===== config.mk =====
export PLATFORM = ihp-sg13g2
export DESIGN_NAME = irq_status_ctrl
export DESIGN_NICKNAME = d
export VERILOG_FILES = /design/src/rtl/alu_pkg.sv /design/src/rtl/irq_pkg.sv /design/src/rtl/reg_pkg.sv /design/src/rtl/irq_prio_enc.sv /design/src/rtl/irq_status_ctrl.sv
export SDC_FILE = /design/constraint.sdc
export NUM_CORES = 1
export LEC_CHECK = 0
export ABC_AREA = 0
export ABC_CLOCK_PERIOD_IN_PS = 1250
export BUFFER_PORTS_ARGS = -buffer_cell sg13g2_buf_2
export CAP_MARGIN = 20
export CORE_MARGIN = 18
export CORE_UTILIZATION = 49
export CTS_CLUSTER_DIAMETER = 100
export DETAILED_ROUTE_END_ITERATION = 12
export GPL_TIMING_DRIVEN = 0
export PLACE_DENSITY = 0.86
export SLEW_MARGIN = 20
export SYNTH_ARGS = -nofsm -noshare
export SYNTH_HDL_FRONTEND = slang
export SYNTH_HIERARCHICAL = 1
export SYNTH_SLANG_ARGS = --single-unit

===== constraint.sdc =====
create_clock -name clk -period 1.25 [get_ports clk]
set_input_delay 0.0625 -clock clk [delete_from_list [all_inputs] [get_ports clk]]
set_output_delay 0.0625 -clock clk [all_outputs]
set_load 0.01 [all_outputs]

===== src/rtl/alu_pkg.sv =====
// ALU-side types shared with the status register.
package alu_pkg;

   typedef struct packed {
      logic n;
      logic z;
      logic c;
      logic v;
   } alu_status_t;

endpackage


===== src/rtl/irq_pkg.sv =====
// Interrupt sequencer states, default vector layout and index width helper.
package irq_pkg;

   typedef enum logic [1:0] {
      IDLE    = 2'd0,
      VECTOR  = 2'd1,
      RESTORE = 2'd2
   } irq_state_e;

   localparam logic [31:0] DEF_VECTOR_BASE   = 32'h0000_0010;
   localparam int          DEF_VECTOR_STRIDE = 4;

   // A single request line still needs a one-bit index.
   function automatic int id_width(input int n);
      return (n > 1) ? $clog2(n) : 1;
   endfunction

endpackage


===== src/rtl/reg_pkg.sv =====
// CPU status register layout and processor modes.
package reg_pkg;
   import alu_pkg::*;

   typedef enum logic {
      USER       = 1'b0,
      SUPERVISOR = 1'b1
   } cpu_mode_e;

   typedef struct packed {
      alu_status_t alu_status;
      logic        imask;
      cpu_mode_e   mode;
   } status_t;

endpackage


===== src/rtl/irq_prio_enc.sv =====
// Fixed-priority encoder: bit 0 wins; reports index and one-hot of the winner.
module irq_prio_enc
   import irq_pkg::*;
#(
   parameter int NUM_IRQ = 8,
   localparam int IDW    = id_width(NUM_IRQ)
) (
   input  logic [NUM_IRQ-1:0] req,
   output logic               valid,
   output logic [IDW-1:0]     index,
   output logic [NUM_IRQ-1:0] onehot
);

   always_comb begin
      valid  = |req;
      index  = '0;
      onehot = '0;
      for (int i = NUM_IRQ - 1; i >= 0; i--) begin
         if (req[i]) begin
            index     = IDW'(i);
            onehot    = '0;
            onehot[i] = 1'b1;
         end
      end
   end

endmodule


===== src/rtl/irq_status_ctrl.sv =====
// Interrupt sequencer: saves/restores status and PC around a single-level
// interrupt handler and stalls the core while it writes them.
//
//   state   | meaning
//   --------+-------------------------------------------------------------
//   IDLE    | watching for a take at a boundary or an rti from the core
//   VECTOR  | writing supervisor status and the vector PC
//   RESTORE | writing back the saved status and PC, dropping the context
module irq_status_ctrl
   import reg_pkg::*;
   import irq_pkg::*;
#(
   parameter int          NUM_IRQ       = 8,
   parameter logic [31:0] VECTOR_BASE   = DEF_VECTOR_BASE,
   parameter int          VECTOR_STRIDE = DEF_VECTOR_STRIDE
) (
   input  logic               clk,
   input  logic               rst_n,
   input  logic [NUM_IRQ-1:0] irq_i,
   input  logic               boundary_i,
   input  logic               rti_i,
   input  status_t            status_i,
   input  logic [31:0]        pc_i,
   output status_t            status_o,
   output logic               status_we_o,
   output logic [31:0]        pc_o,
   output logic               pc_we_o,
   output logic               stall_o,
   output logic [NUM_IRQ-1:0] irq_ack_o,
   output logic               in_handler_o,
   output logic               rti_err_o
);

   localparam int IDW = id_width(NUM_IRQ);

   irq_state_e         state_q, state_d;
   status_t            saved_status_q;
   logic [31:0]        saved_pc_q;
   logic               saved_valid_q;
   logic [IDW-1:0]     id_q;

   logic               win_valid;
   logic [IDW-1:0]     win_index;
   logic [NUM_IRQ-1:0] win_onehot;
   logic               take;
   logic               rti_live;
   logic [31:0]        vec_pc;

   irq_prio_enc #(.NUM_IRQ(NUM_IRQ)) u_prio (
      .req    (irq_i),
      .valid  (win_valid),
      .index  (win_index),
      .onehot (win_onehot)
   );

   // Gated by rst_n so nothing is acknowledged or flagged while held in reset.
   assign rti_live = rst_n & rti_i;
   assign take     = rst_n & (state_q == IDLE) & boundary_i & win_valid &
                     ~status_i.imask & ~saved_valid_q & ~rti_i;
   assign vec_pc   = VECTOR_BASE + (32'(id_q) * 32'(VECTOR_STRIDE));
   assign in_handler_o = saved_valid_q;

   always_ff @(posedge clk or negedge rst_n) begin
      if (!rst_n) begin
         state_q <= IDLE;
      end else begin
         state_q <= state_d;
      end
   end

   always_comb begin
      state_d     = state_q;
      stall_o     = 1'b0;
      status_we_o = 1'b0;
      pc_we_o     = 1'b0;
      status_o    = '0;
      pc_o        = '0;
      irq_ack_o   = '0;
      rti_err_o   = 1'b0;
      case (state_q)
         IDLE: begin
            if (rti_live && saved_valid_q) begin
               stall_o = 1'b1;
               state_d = RESTORE;
            end else if (rti_live) begin
               rti_err_o = 1'b1;
            end else if (take) begin
               stall_o   = 1'b1;
               irq_ack_o = win_onehot;
               state_d   = VECTOR;
            end
         end
         VECTOR: begin
            stall_o     = 1'b1;
            status_we_o = 1'b1;
            pc_we_o     = 1'b1;
            status_o    = '{alu_status: saved_status_q.alu_status,
                            imask:      1'b1,
                            mode:       SUPERVISOR};
            pc_o        = vec_pc;
            state_d     = IDLE;
         end
         RESTORE: begin
            stall_o     = 1'b1;
            status_we_o = 1'b1;
            pc_we_o     = 1'b1;
            status_o    = saved_status_q;
            pc_o        = saved_pc_q;
            state_d     = IDLE;
         end
         default: state_d = IDLE;
      endcase
   end

   always_ff @(posedge clk or negedge rst_n) begin
      if (!rst_n) begin
         saved_status_q <= '0;
         saved_pc_q     <= '0;
         saved_valid_q  <= 1'b0;
         id_q           <= '0;
      end else if (take) begin
         saved_status_q <= status_i;
         saved_pc_q     <= pc_i;
         saved_valid_q  <= 1'b1;
         id_q           <= win_index;
      end else if (state_q == RESTORE) begin
         saved_valid_q  <= 1'b0;
      end
   end

endmodule


Word-level counts from Yosys, hierarchy flattened
Cells that the tools add are included.
{"block": "word_totals", "output_inout_bits": 51, "ff_bits": 44}
{"block": "op_classes", "eq_ne": 4, "muxes": 36, "add_sub_neg": 1, "n_bitwise": 10, "reduce_logical": 6}
{"op": "two-way mux 8 bit", "count": 12}
{"op": "one-hot mux 32 bit (2 select lines)", "count": 1}
{"op": "two-way mux 3 bit", "count": 8}
{"op": "one-hot mux 6 bit (2 select lines)", "count": 1}
{"op": "two-way mux 1 bit", "count": 9}
{"op": "two-way mux 2 bit", "count": 4}
{"op": "OR reduction 8 bit", "count": 1}
{"op": "AND 1 bit", "count": 7}
{"op": "adder 5 x 5 -> 6 bit (first input constant)", "count": 1}
{"op": "inequality test 3 x 2 -> 1 bit (second input constant)", "count": 2}
{"op": "inverter 1 bit", "count": 3}
{"op": "equality test 2 x 1 -> 1 bit (second input constant)", "count": 1}
{"op": "equality test 2 bit (second input constant)", "count": 1}
{"op": "zero test 2 bit", "count": 1}
{"op": "one-hot mux 1 bit (2 select lines)", "count": 1}
{"op": "AND reduction 2 bit", "count": 1}
{"op": "nonzero test 2 bit", "count": 1}
{"op": "OR reduction 2 bit", "count": 1}
{"op": "logical AND 1 bit", "count": 1}

Longest topological paths before layout
Gate-level depths: netlist (run 1).
{"block": "logic_depth", "ltp_word": 12, "mapped_depth": 8, "ltp_nobuf": 6}

Cells and area by module
The synthesis (run 1) kept the hierarchy.
{"mod": "irq_status_ctrl", "seq_area_each_um2": 2155.5, "cells_each": 162, "area_per_inst_um2": 3761.1, "instances": 1}
{"mod": "irq_prio_enc", "seq_area_each_um2": 0.0, "cells_each": 28, "area_per_inst_um2": 237.7, "instances": 1}

Worst setup path after synthesis (run 1)
Ideal clock, no wire load.
{"block": "synth_timing", "path_type": "input to register", "startpoint": "in irq_i[1]", "endpoint": "reg id_q[2]", "arrival_time_ns": 0.867, "n_path_buf": 2, "slack_ns": 0.265, "stages": 8, "t_required_ns": 1.132, "cell_sequence": "or4_1 nor3_2 nand2_1 nand3_1 nor4_2 buf_8 buf_16 mux2_1"}
{"block": "synth_via", "elab_chain_len": 5}
{"element": "from (decl)", "line": "irq_status_ctrl.sv:19", "source": "input logic [NUM_IRQ-1:0] irq_i,"}
{"element": "OR reduction 8 bit", "line": "irq_prio_enc.sv:15", "source": "valid = |req;"}
{"element": "via win_valid", "line": "irq_status_ctrl.sv:42", "source": "logic win_valid;"}
{"element": "AND 1 bit (2 in a row)", "line": "irq_status_ctrl.sv:58", "source": "assign take = rst_n & (state_q == IDLE) & boundary_i & win_valid &"}
{"element": "AND 1 bit (2 in a row)", "line": "irq_status_ctrl.sv:59", "source": "~status_i.imask & ~saved_valid_q & ~rti_i;"}
{"element": "to (signal assigned)", "line": "irq_status_ctrl.sv:125", "source": "id_q <= win_index;"}
{"element": "to (decl)", "line": "irq_status_ctrl.sv:40", "source": "logic [IDW-1:0] id_q;"}
The timed path passes the listed nets, and every way through them passes these cells.
A chain may end at the register's enable or synchronous reset.

Worst setup path after layout (run 1)
{"block": "layout_timing", "startpoint": "in rst_n", "endpoint": "out irq_ack_o[2]"}
{"block": "layout_via", "elab_chain_len": 10}
{"element": "from (decl)", "line": "irq_status_ctrl.sv:18", "source": "input logic rst_n,"}
{"element": "AND 1 bit (4 in a row)", "line": "irq_status_ctrl.sv:58"}
{"element": "AND 1 bit (2 in a row)", "line": "irq_status_ctrl.sv:59"}
{"element": "two-way mux 8 bit", "line": "irq_status_ctrl.sv:87", "source": "end else if (take) begin"}
{"element": "two-way mux 8 bit", "line": "irq_status_ctrl.sv:85", "source": "end else if (rti_live) begin"}
{"element": "two-way mux 8 bit (*)", "line": "irq_status_ctrl.sv:82", "source": "if (rti_live && saved_valid_q) begin"}
{"element": "two-way mux 8 bit (*)", "line": "irq_status_ctrl.sv:80", "source": "case (state_q)"}
{"element": "to (decl)", "line": "irq_status_ctrl.sv:29", "source": "output logic [NUM_IRQ-1:0] irq_ack_o,"}
Every way passes the cells marked *; elsewhere a longest branch is shown, timed or not.

==> results of run 1 <==
-- layer usage --
layer	part of all wire, %	wire length [um]	track usage (%)	vias up
Metal1	-	-	-	951
Metal2	56	5040	20.0	766
Metal3	43	3850	11.7	25
Metal4	1.7	153	0	0
Metal5	0	0	0	-
-- flip-flops by register name (all words and copies together) (netlist names) --
name	flops
id_q	3
in_handler_o	1
saved_pc_q	32
saved_status_q	6
state_q	2
-- cells in the final DEF, fill, tap and decap left out, drive strengths merged, types with 2 or more instances in the layout --
| cell type | netlist | routed |
|---|---|---|
| buf | 13 | 153 |
| nand2b | 3 | 3 |
| nor2 | 6 | 6 |
| dfrbpq | 44 | 44 |
| or2 | 2 | 2 |
| nor3 | 6 | 6 |
| mux2 | 40 | 40 |
| nand2 | 3 | 3 |
| a21o | 2 | 2 |
| a22oi | 4 | 4 |
| inv | 11 | 15 |
| and2 | 42 | 42 |
| nor2b | 6 | 6 |
| a21oi | 3 | 3 |
-- where the power goes --
group | internal, mW | switching, mW
clock network | 0.274 | 0.315
logic | 0.572 | 0.306
registers | 2.77 | 0.203
total | 3.62 | 0.824
-- through the flow --
| step | hold WS (ns) | setup WS (ns) | cells | TNS (ns) | total power [mW] |
|---|---|---|---|---|---|
| after floorplan | 0.160 | 0.265 | 190 | 0 | 3.47 |
| after global placement | 0.250 | -0.152 | 290 | -6.54 | 3.76 |
| after detailed placement | 0.252 | -0.617 | 306 | -25.51 | 3.82 |
| after CTS | 0.0114 | -0.00610 | 325 | -0.0175 | 4.44 |
| after global routing | 0.000818 | -0.0529 | 334 | -0.280 | 4.66 |
| final | 0.0176 | 0.0220 | 334 | 0 | 4.44 |
-- timing repair --
item / in CTS / in global routing
setup endpoints to repair: 78 / 58
setup buffers: 7 / 13
pin swaps: 5 / 5
resized for setup: 27 / 13
-- cells by family after synthesis --
logic type,Yosys count
mux,40
simple gates,72
flops,44
buf+inv,24
compound gates,10
-- layout make-up --
| cell class | count | area, um^2 |
|---|---|---|
| flip-flops and latches | 44 | 2160 |
| multi-input cells | 122 | 1510 |
| repair buffers | 133 | 1350 |
| clock buffers | 9 | 131 |
| fillers | 365 | 2280 |
| plain buffers | 11 | 292 |
| clock inverters | 4 | 21.8 |
| inverters | 11 | 59.9 |
-- worst paths after layout --
path,start,endpoint,slack [ns],cells after the start
setup / recovery,rst_n,irq_ack_o[2],0.02,10
hold / removal,pc_i[1],saved_pc_q[1],0.02,2
setup reg to reg,state_q[1],saved_pc_q[3],0.07,8
hold reg to reg,saved_status_q[1],saved_status_q[1],0.28,1
max in group asynchronous,rst_n,saved_pc_q[4],0.64,3
min in group asynchronous,rst_n,saved_pc_q[6],0.07,1
-- worst reg2reg max path, stage delays in order (launching register included) --
cell and delay (ns):
dfrbpq_2 0.20, nor2_2 0.06, nand2_2 0.06, nor4_2 0.16, buf_8 0.14, buf_8 0.09
buf_16 0.07, buf_4 0.12, mux2_1 0.17
==> impl_metrics.toml, run 1 <==
[global_routing]
grt_max_degree = 9
antenna_found_initial = 0
grt_overflow = 0
grt_pass1_vias = 1832
grt.total_usage_pct = 7.69
grt_pass1_wl_mm = 13.2

[sta]
drv_slew = 0
finClkSkew_ns = 0.00463
finalCritPeriodShare_pct = 98.2
relSlewSlack_pct = 91.1
setup_viol = 0
max_freq_mhz = 814
hold_viol_final = 0
rsz0062_at_grt = "yes"
drv_fanout = 0
tightest_slew_ns = 0.223
period_needed_ns = 1.23

[synthesis]
yosysMostFrequentCell = "dfrbpq_1"
synthSimpleGateAreaFrac_pct = 16.8
synth-warning-count = 4
ys_ff_latch = 44
synthesis.area_um2 = 4000
ys_seq_area_share_pct = 53.9
yosysTopAreaCell = "dfrbpq_1"
syn_avg_cell_area_um2 = 21.0
synthMuxAreaShare_pct = 18.1
synth_commonest_cells = "44 x dfrbpq_1, 42 x and2_1, 40 x mux2_1"
synthesis.nets = 240
synth.top_cell.area_share_pct = 53.9
synthCells = 190
ys_types = 24
synth_xor_area_share_pct = 0
synthFlopType = "dfrbpq_1"
synth-compound-area-share_pct = 2.63
synth_area_leaders = "dfrbpq_1 54%, mux2_1 18%, and2_1 9.5%"
synth_comb_area_leader = "multiplexers"

[power_and_ir_drop]
irDropWorstVdd_mv = 4.36
leakagePower_nw = 191
powerDensity_nw_per_um2 = 805

[floorplan]
fp.dieH_um = 126
taps = 0
dieArea_um2 = 16000
pin_count = 101
die_w_um = 126
start_util_pct = 51.2
core_area_um2 = 7800
std_cell_rows = 23

[min_path]
hold_path.class = "in -> reg"

[clocking]
cts.sinks = 44
numCtsBuffers = 9
cts_tree = "built"
clk_pin_slew_ns = 0.05
clkLatencyLatePin_ns = 0.23
clk_path_buf_depth = 2
cts-hold-fix-buffers = 0
cts_root_buf = "buf_4"
htreeDepth = 3

[worst_setup_path]
crit_family = "buffers and inverters"
crit_path_cell_trace = "buf_2 -> buf_2 -> buf_4 -> nand2_2 -> nor4_2 -> buf_8 -> buf_16 -> buf_16 -> and2_1 -> buf_2"
critical_path.startpoint_type = "input port"
path_buf_inv = 7
critical_path.max_fanout = 8
crit_top_cell = "buf_2"
cp_slowest_cell = "nor4_2"
critPathMaxStageDelay_ns = 0.16
worstSetupPathType = "in -> out"
end_kind = "primary output"
arrival_ns = 1.17
critPathRequiredTime_ns = 1.19

[drt]
drtIter0Drc = 82
drt_wl_total_mm = 9.04
post_drt_wl_per_cell_um = 27.1
dr.pass1.iters = 4
via_count = 1742
antenna_left = 0
vias_per_cell = 5.22
drc_errors = 0

[cells_and_area]
fin_util_pct = 70.8
drive_gt1_share_pct = 41.3
fin_nets = 382
n_antenna_cell = 0
final_area_um2 = 5520
syn2layout_area_growth_pct = 38.1

[placed_design]
place.gp.congestion = 0.538
io_buffers = 100
detailed_place_hpwl_mm = 7.05
dpl_cell_area_um2 = 5020

[outcome]
status = "finished clean"

[flow_run]
drv_cap = 0
Note: power is estimated with default switching activity, not from simulation.
==> run 2: changes to the inputs <==
- SETUP_SLACK_MARGIN: default -> 0.15
==> impl_metrics.toml, run 2 (synthesis gave the netlist of run 1 again) <==
[outcome]
status = "finished clean"

[cells_and_area]
layout_common_cells = "106 x buf_2, 42 x and2_1, 42 x dfrbpq_1, 40 x mux2_1, 17 x buf_16"
n_antenna_cell = 0
layout_commonest_cell = "buf_2"
drive_gt1_share_pct = 44.9
fin_nets = 391
regMostFlops = "saved_pc_q"
largest_register_ffs = 32
syn2layout_area_growth_pct = 51.4
largestRegisters = "saved_pc_q: 32 flops, saved_status_q: 6 flops, id_q: 3 flops"

[worst_setup_path]
arrival_ns = 1.16
critical_path.startpoint_type = "flip-flop"
worstSetupPathType = "reg -> out"
rrSetupSlack_ns = 0.04
critPathRequiredTime_ns = 1.19
end_kind = "primary output"
critical_path.max_fanout = 4

[clocking]
clk_pin_slew_ns = 0.05
numCtsBuffers = 9
cts_tree = "built"
clkLatencyLatePin_ns = 0.23
cts_root_buf = "buf_4"
cts.sinks = 44
clk_path_buf_depth = 2
htreeDepth = 3

[global_routing]
grt_overflow = 0
grt_max_degree = 9
grt.total_usage_pct = 7.99
grt_pass1_wl_mm = 13.6
antenna_found_initial = 0
grt_pass1_vias = 1881

[drt]
wl_metal2_mm = 5.66
drc_errors = 0
dr_wl_metal4_um = 226
wl_metal3_mm = 4.01
antenna_left = 0
drtIter0Drc = 56
post_drt_wl_per_cell_um = 28.9
via_count = 1794
dr.pass1.iters = 4
drt_wl_total_mm = 9.90
vias_per_cell = 5.23

[sta]
worst_slack_ns = 0.0271
period_needed_ns = 1.22
relSlewSlack_pct = 91.0
drv_fanout = 0
tightest_slew_ns = 0.225
hold_viol_final = 0
setup_viol = 0
drv_slew = 0
finClkSkew_ns = 0.00685
finalCritPeriodShare_pct = 97.8
rsz0062_at_grt = "yes"
max_freq_mhz = 818

[placed_design]
dp_slack_ns = -0.617
io_buffers = 100
place.gp.congestion = 0.538
detailed_place_hpwl_mm = 7.05

[floorplan]
taps = 0
dieArea_um2 = 16000
std_cell_rows = 23
start_util_pct = 51.2
pin_count = 101
fp.dieH_um = 126
core_area_um2 = 7800
die_w_um = 126

[power_and_ir_drop]
leakagePower_nw = 184
p_int_mw = 3.77
swShare_pct = 19.1
power.net_switching_uw = 888
pwr-share-comb_pct = 23.1
p_clk_share_pct = 12.8
irDropWorstVdd_mv = 10.3
seq_power_share_pct = 64.1
total_power_mw = 4.65
powerDensity_nw_per_um2 = 769

[min_path]
hold_path.class = "in -> reg"

[flow_run]
drv_cap = 0
[run 2: changes by cell type in the layout (fill, tap and decap cells not counted), sizes merged]
cell	before	now
buf	153	162
[run 2: worst max-delay path: stages, from the launching register on]
cell	delay [ns]
dfrbpq_2	0.20
nor2_2	0.06
nand2_2	0.07
nor4_2	0.16
buf_8	0.13
buf_16	0.07
buf_16	0.06
and2_1	0.09
buf_2	0.09
[run 2: timing repair]
item,in CTS,in global routing
setup buffers,14,10
endpoints found under the setup margin,93,89
pin swaps,5,10
resized for setup,61,16
hold buffers,0,0
[run 2: final timing paths]
kind / start / to / cells after the start
hold / removal: pc_i[1] / saved_pc_q[1] / 2
min in group asynchronous: rst_n / saved_pc_q[6] / 2
setup / recovery: state_q[1] / irq_ack_o[7] / 8
setup reg to reg: state_q[1] / saved_pc_q[12] / 9
max in group asynchronous: rst_n / saved_pc_q[4] / 4
hold reg to reg: saved_status_q[1] / saved_status_q[1] / 1
[run 2: power groups by stage]
stage	Combinational, mW	Clock, mW	Sequential [mW]
CTS	0.950	0.599	2.98
detailed placement	0.820	0	3.00
global placement	0.782	0	2.97
floorplan	0.531	0	2.94
global route	1.16	0.667	3.04
finish	1.07	0.594	2.99
[run 2: metrics by stage]
| stage | setup TNS [ns] | cells | utilization, % | hold slack, ns | instance area, um^2 |
|---|---|---|---|---|---|
| CTS | 0 | 333 | 73.2 | 0.0114 | 5710 |
| global route | -0.857 | 343 | 77.6 | 0.000280 | 6050 |
| global placement | -6.54 | 290 | 62.9 | 0.250 | 4910 |
| detailed placement | -25.51 | 306 | 64.4 | 0.252 | 5020 |
| finish | 0 | 343 | 77.6 | 0.0216 | 6050 |
| floorplan | 0 | 190 | - | 0.160 | 4000 |
[run 2: final cells by class]
class | count | area, um^2
timing repair buffer | 140 | 1740
multi-input combinational | 122 | 1510
sequential | 44 | 2160
buffer | 13 | 434
fill | 290 | 1750
clock buffer | 9 | 131
clock inverter | 4 | 21.8
inverter | 11 | 59.9
[run 2: layer usage]
metal	part of all wire (%)	up-vias	global-route usage [%]
Metal1	-	972	-
Metal5	0	-	0
Metal2	57	788	21.2
Metal4	2.3	0	0
Metal3	41	34	11.9
==> run 3: changes to the inputs <==
- CELL_PAD_IN_SITES_DETAIL_PLACEMENT: default -> 0
- CELL_PAD_IN_SITES_GLOBAL_PLACEMENT: default -> 1
- CORE_UTILIZATION: 49 -> 39
- PLACE_DENSITY: 0.86 -> 0.87
==> impl_metrics.toml, run 3 (synthesis gave the netlist of run 1 again) <==
[global_routing]
grt_max_degree = 9
antenna_found_initial = 0
grt_overflow = 0
grt_pass1_vias = 2007
grt_pass1_wl_mm = 14.3
grt.total_usage_pct = 7.00

[outcome]
failed_checks = "negative setup slack"
status = "finished with violations"

[worst_setup_path]
r2r-start = "state_q[0]"
r2r_cells = 10
arrival_ns = 1.39
critical_path.startpoint_type = "flip-flop"
r2r_end = "saved_pc_q[31]"
critPathRequiredTime_ns = 1.36
worstSetupPathType = "reg -> reg"
end_kind = "flip-flop"
rrSetupSlack_ns = -0.03
critical_path.max_fanout = 8

[sta]
drv_slew = 0
relSlewSlack_pct = 89.8
finalCritPeriodShare_pct = 102
hold_viol_final = 0
finClkSkew_ns = 0.00291
tightest_slew_ns = 0.256
period_needed_ns = 1.28
drv_fanout = 0
tns_ns = -0.0647
worst_slack_ns = -0.0260
setup_viol = 8
max_freq_mhz = 784
rsz0062_at_grt = "yes"

[cells_and_area]
largestRegisters = "saved_pc_q: 32 flops, saved_status_q: 6 flops, id_q: 3 flops"
syn2layout_area_growth_pct = 61.8
final_cells = 367
layout_common_cells = "106 x buf_2, 42 x and2_1, 42 x dfrbpq_1, 40 x mux2_1, 27 x buf_1"
fin_nets = 415
fill_cells = 462
regMostFlops = "saved_pc_q"
final_area_um2 = 6470
largest_register_ffs = 32
drive_gt1_share_pct = 43.3
n_antenna_cell = 0
fin_util_pct = 65.3
layout_commonest_cell = "buf_2"

[placed_design]
dp_cells = 306
dpl_cell_area_um2 = 5020
place.gp.congestion = 0.556
io_buffers = 100
detailed_place_hpwl_mm = 7.17

[drt]
via_count = 1871
dr_wl_metal4_um = 58
vias_per_cell = 5.10
top_layer_used = "Metal4"
drc_errors = 0
antenna_left = 0
post_drt_wl_per_cell_um = 27.3
wl_metal3_mm = 4.63
drtIter0Drc = 77
wl_metal2_mm = 5.32
drt_wl_total_mm = 10.0
dr.pass1.iters = 4

[clocking]
clk_path_buf_depth = 2
clk_pin_slew_ns = 0.05
numCtsBuffers = 9
cts.sinks = 44
cts_tree = "built"
cts_root_buf = "buf_4"
clkLatencyLatePin_ns = 0.23
htreeDepth = 3

[min_path]
hold_path.class = "in -> reg"
min_from = "pc_i[2]"
hold_depth = 2
hold_end = "saved_pc_q[2]"

[floorplan]
pin_count = 101
core_area_um2 = 9910
std_cell_rows = 26
die_w_um = 137
start_util_pct = 40.4
fp.dieH_um = 137
taps = 0
dieArea_um2 = 18800

[power_and_ir_drop]
irDropWorstVdd_mv = 4.20
powerDensity_nw_per_um2 = 731
total_power_mw = 4.73
leakagePower_nw = 293

[flow_run]
drv_cap = 0
==> run 3: power breakdown <==
| group | switching [mW] | internal, mW |
|---|---|---|
| sequential | 0.218 | 2.77 |
| clock | 0.328 | 0.274 |
| combinational | 0.357 | 0.777 |
| total | 0.903 | 3.82 |
==> run 3: how the worst max path moves through the flow <==
stage          slack (ns)        from  cells after the start                end
6_report            -0.03  state_q[0]                     10     saved_pc_q[31]
5_1_grt             -0.07    irq_i[3]                     11            stall_o
4_1_cts             -0.01  state_q[0]                      8       irq_ack_o[3]
3_5_place_dp        -0.39       rst_n                      9  saved_status_q[2]
3_3_place_gp        -0.19       rst_n                      6  saved_status_q[2]
2_1_floorplan        0.26    irq_i[1]                      8            id_q[2]
==> run 3: per-stage QoR <==
stage	hold slack (ns)	setup WS (ns)
global placement	0.252	-0.188
detailed placement	0.253	-0.394
floorplan	0.160	0.265
CTS	0.00986	-0.0150
finish	0.0185	-0.0260
global route	-0.00171	-0.0738
==> run 3: repair_timing <==
| item | 4_1_cts | 5_1_grt |
|---|---|---|
| gates resized for setup | 71 | 13 |
| setup buffers | 25 | 16 |
| gates cloned | 0 | 0 |
| hold buffers | 0 | 7 |
| setup endpoints to repair | 79 | 85 |
| pin swaps | 8 | 10 |
| endpoints found under the hold margin | 0 | 7 |
==> run 3: final cells by class <==
cell class                      instances  area [um^2]  area share [%]
Clock buffer                            9          131            2.02
Buffer                                 13          434            6.70
Inverter                               11         59.9           0.925
Timing Repair Buffer                  164         2160            33.4
Multi-Input combinational cell        122         1510            23.3
Clock inverter                          4         21.8           0.336
Sequential cell                        44         2160            33.4
==> run 3: worst max-delay path, cell delays in order (launching register included) <==
cell      delay (ns)
dfrbpq_2        0.19
nor2_2          0.06
nand2_2         0.07
nor4_2          0.16
buf_8           0.14
buf_2           0.09
buf_8           0.07
buf_8           0.07
buf_16          0.06
buf_16          0.07
mux2_1          0.17
==> run 3: routing by layer <==
| layer | vias to the layer above | global-route usage [%] |
|---|---|---|
| Metal5 | - | 0 |
| Metal4 | 0 | 0 |
| Metal3 | 8 | 11.6 |
| Metal2 | 848 | 17.1 |
| Metal1 | 1015 | - |
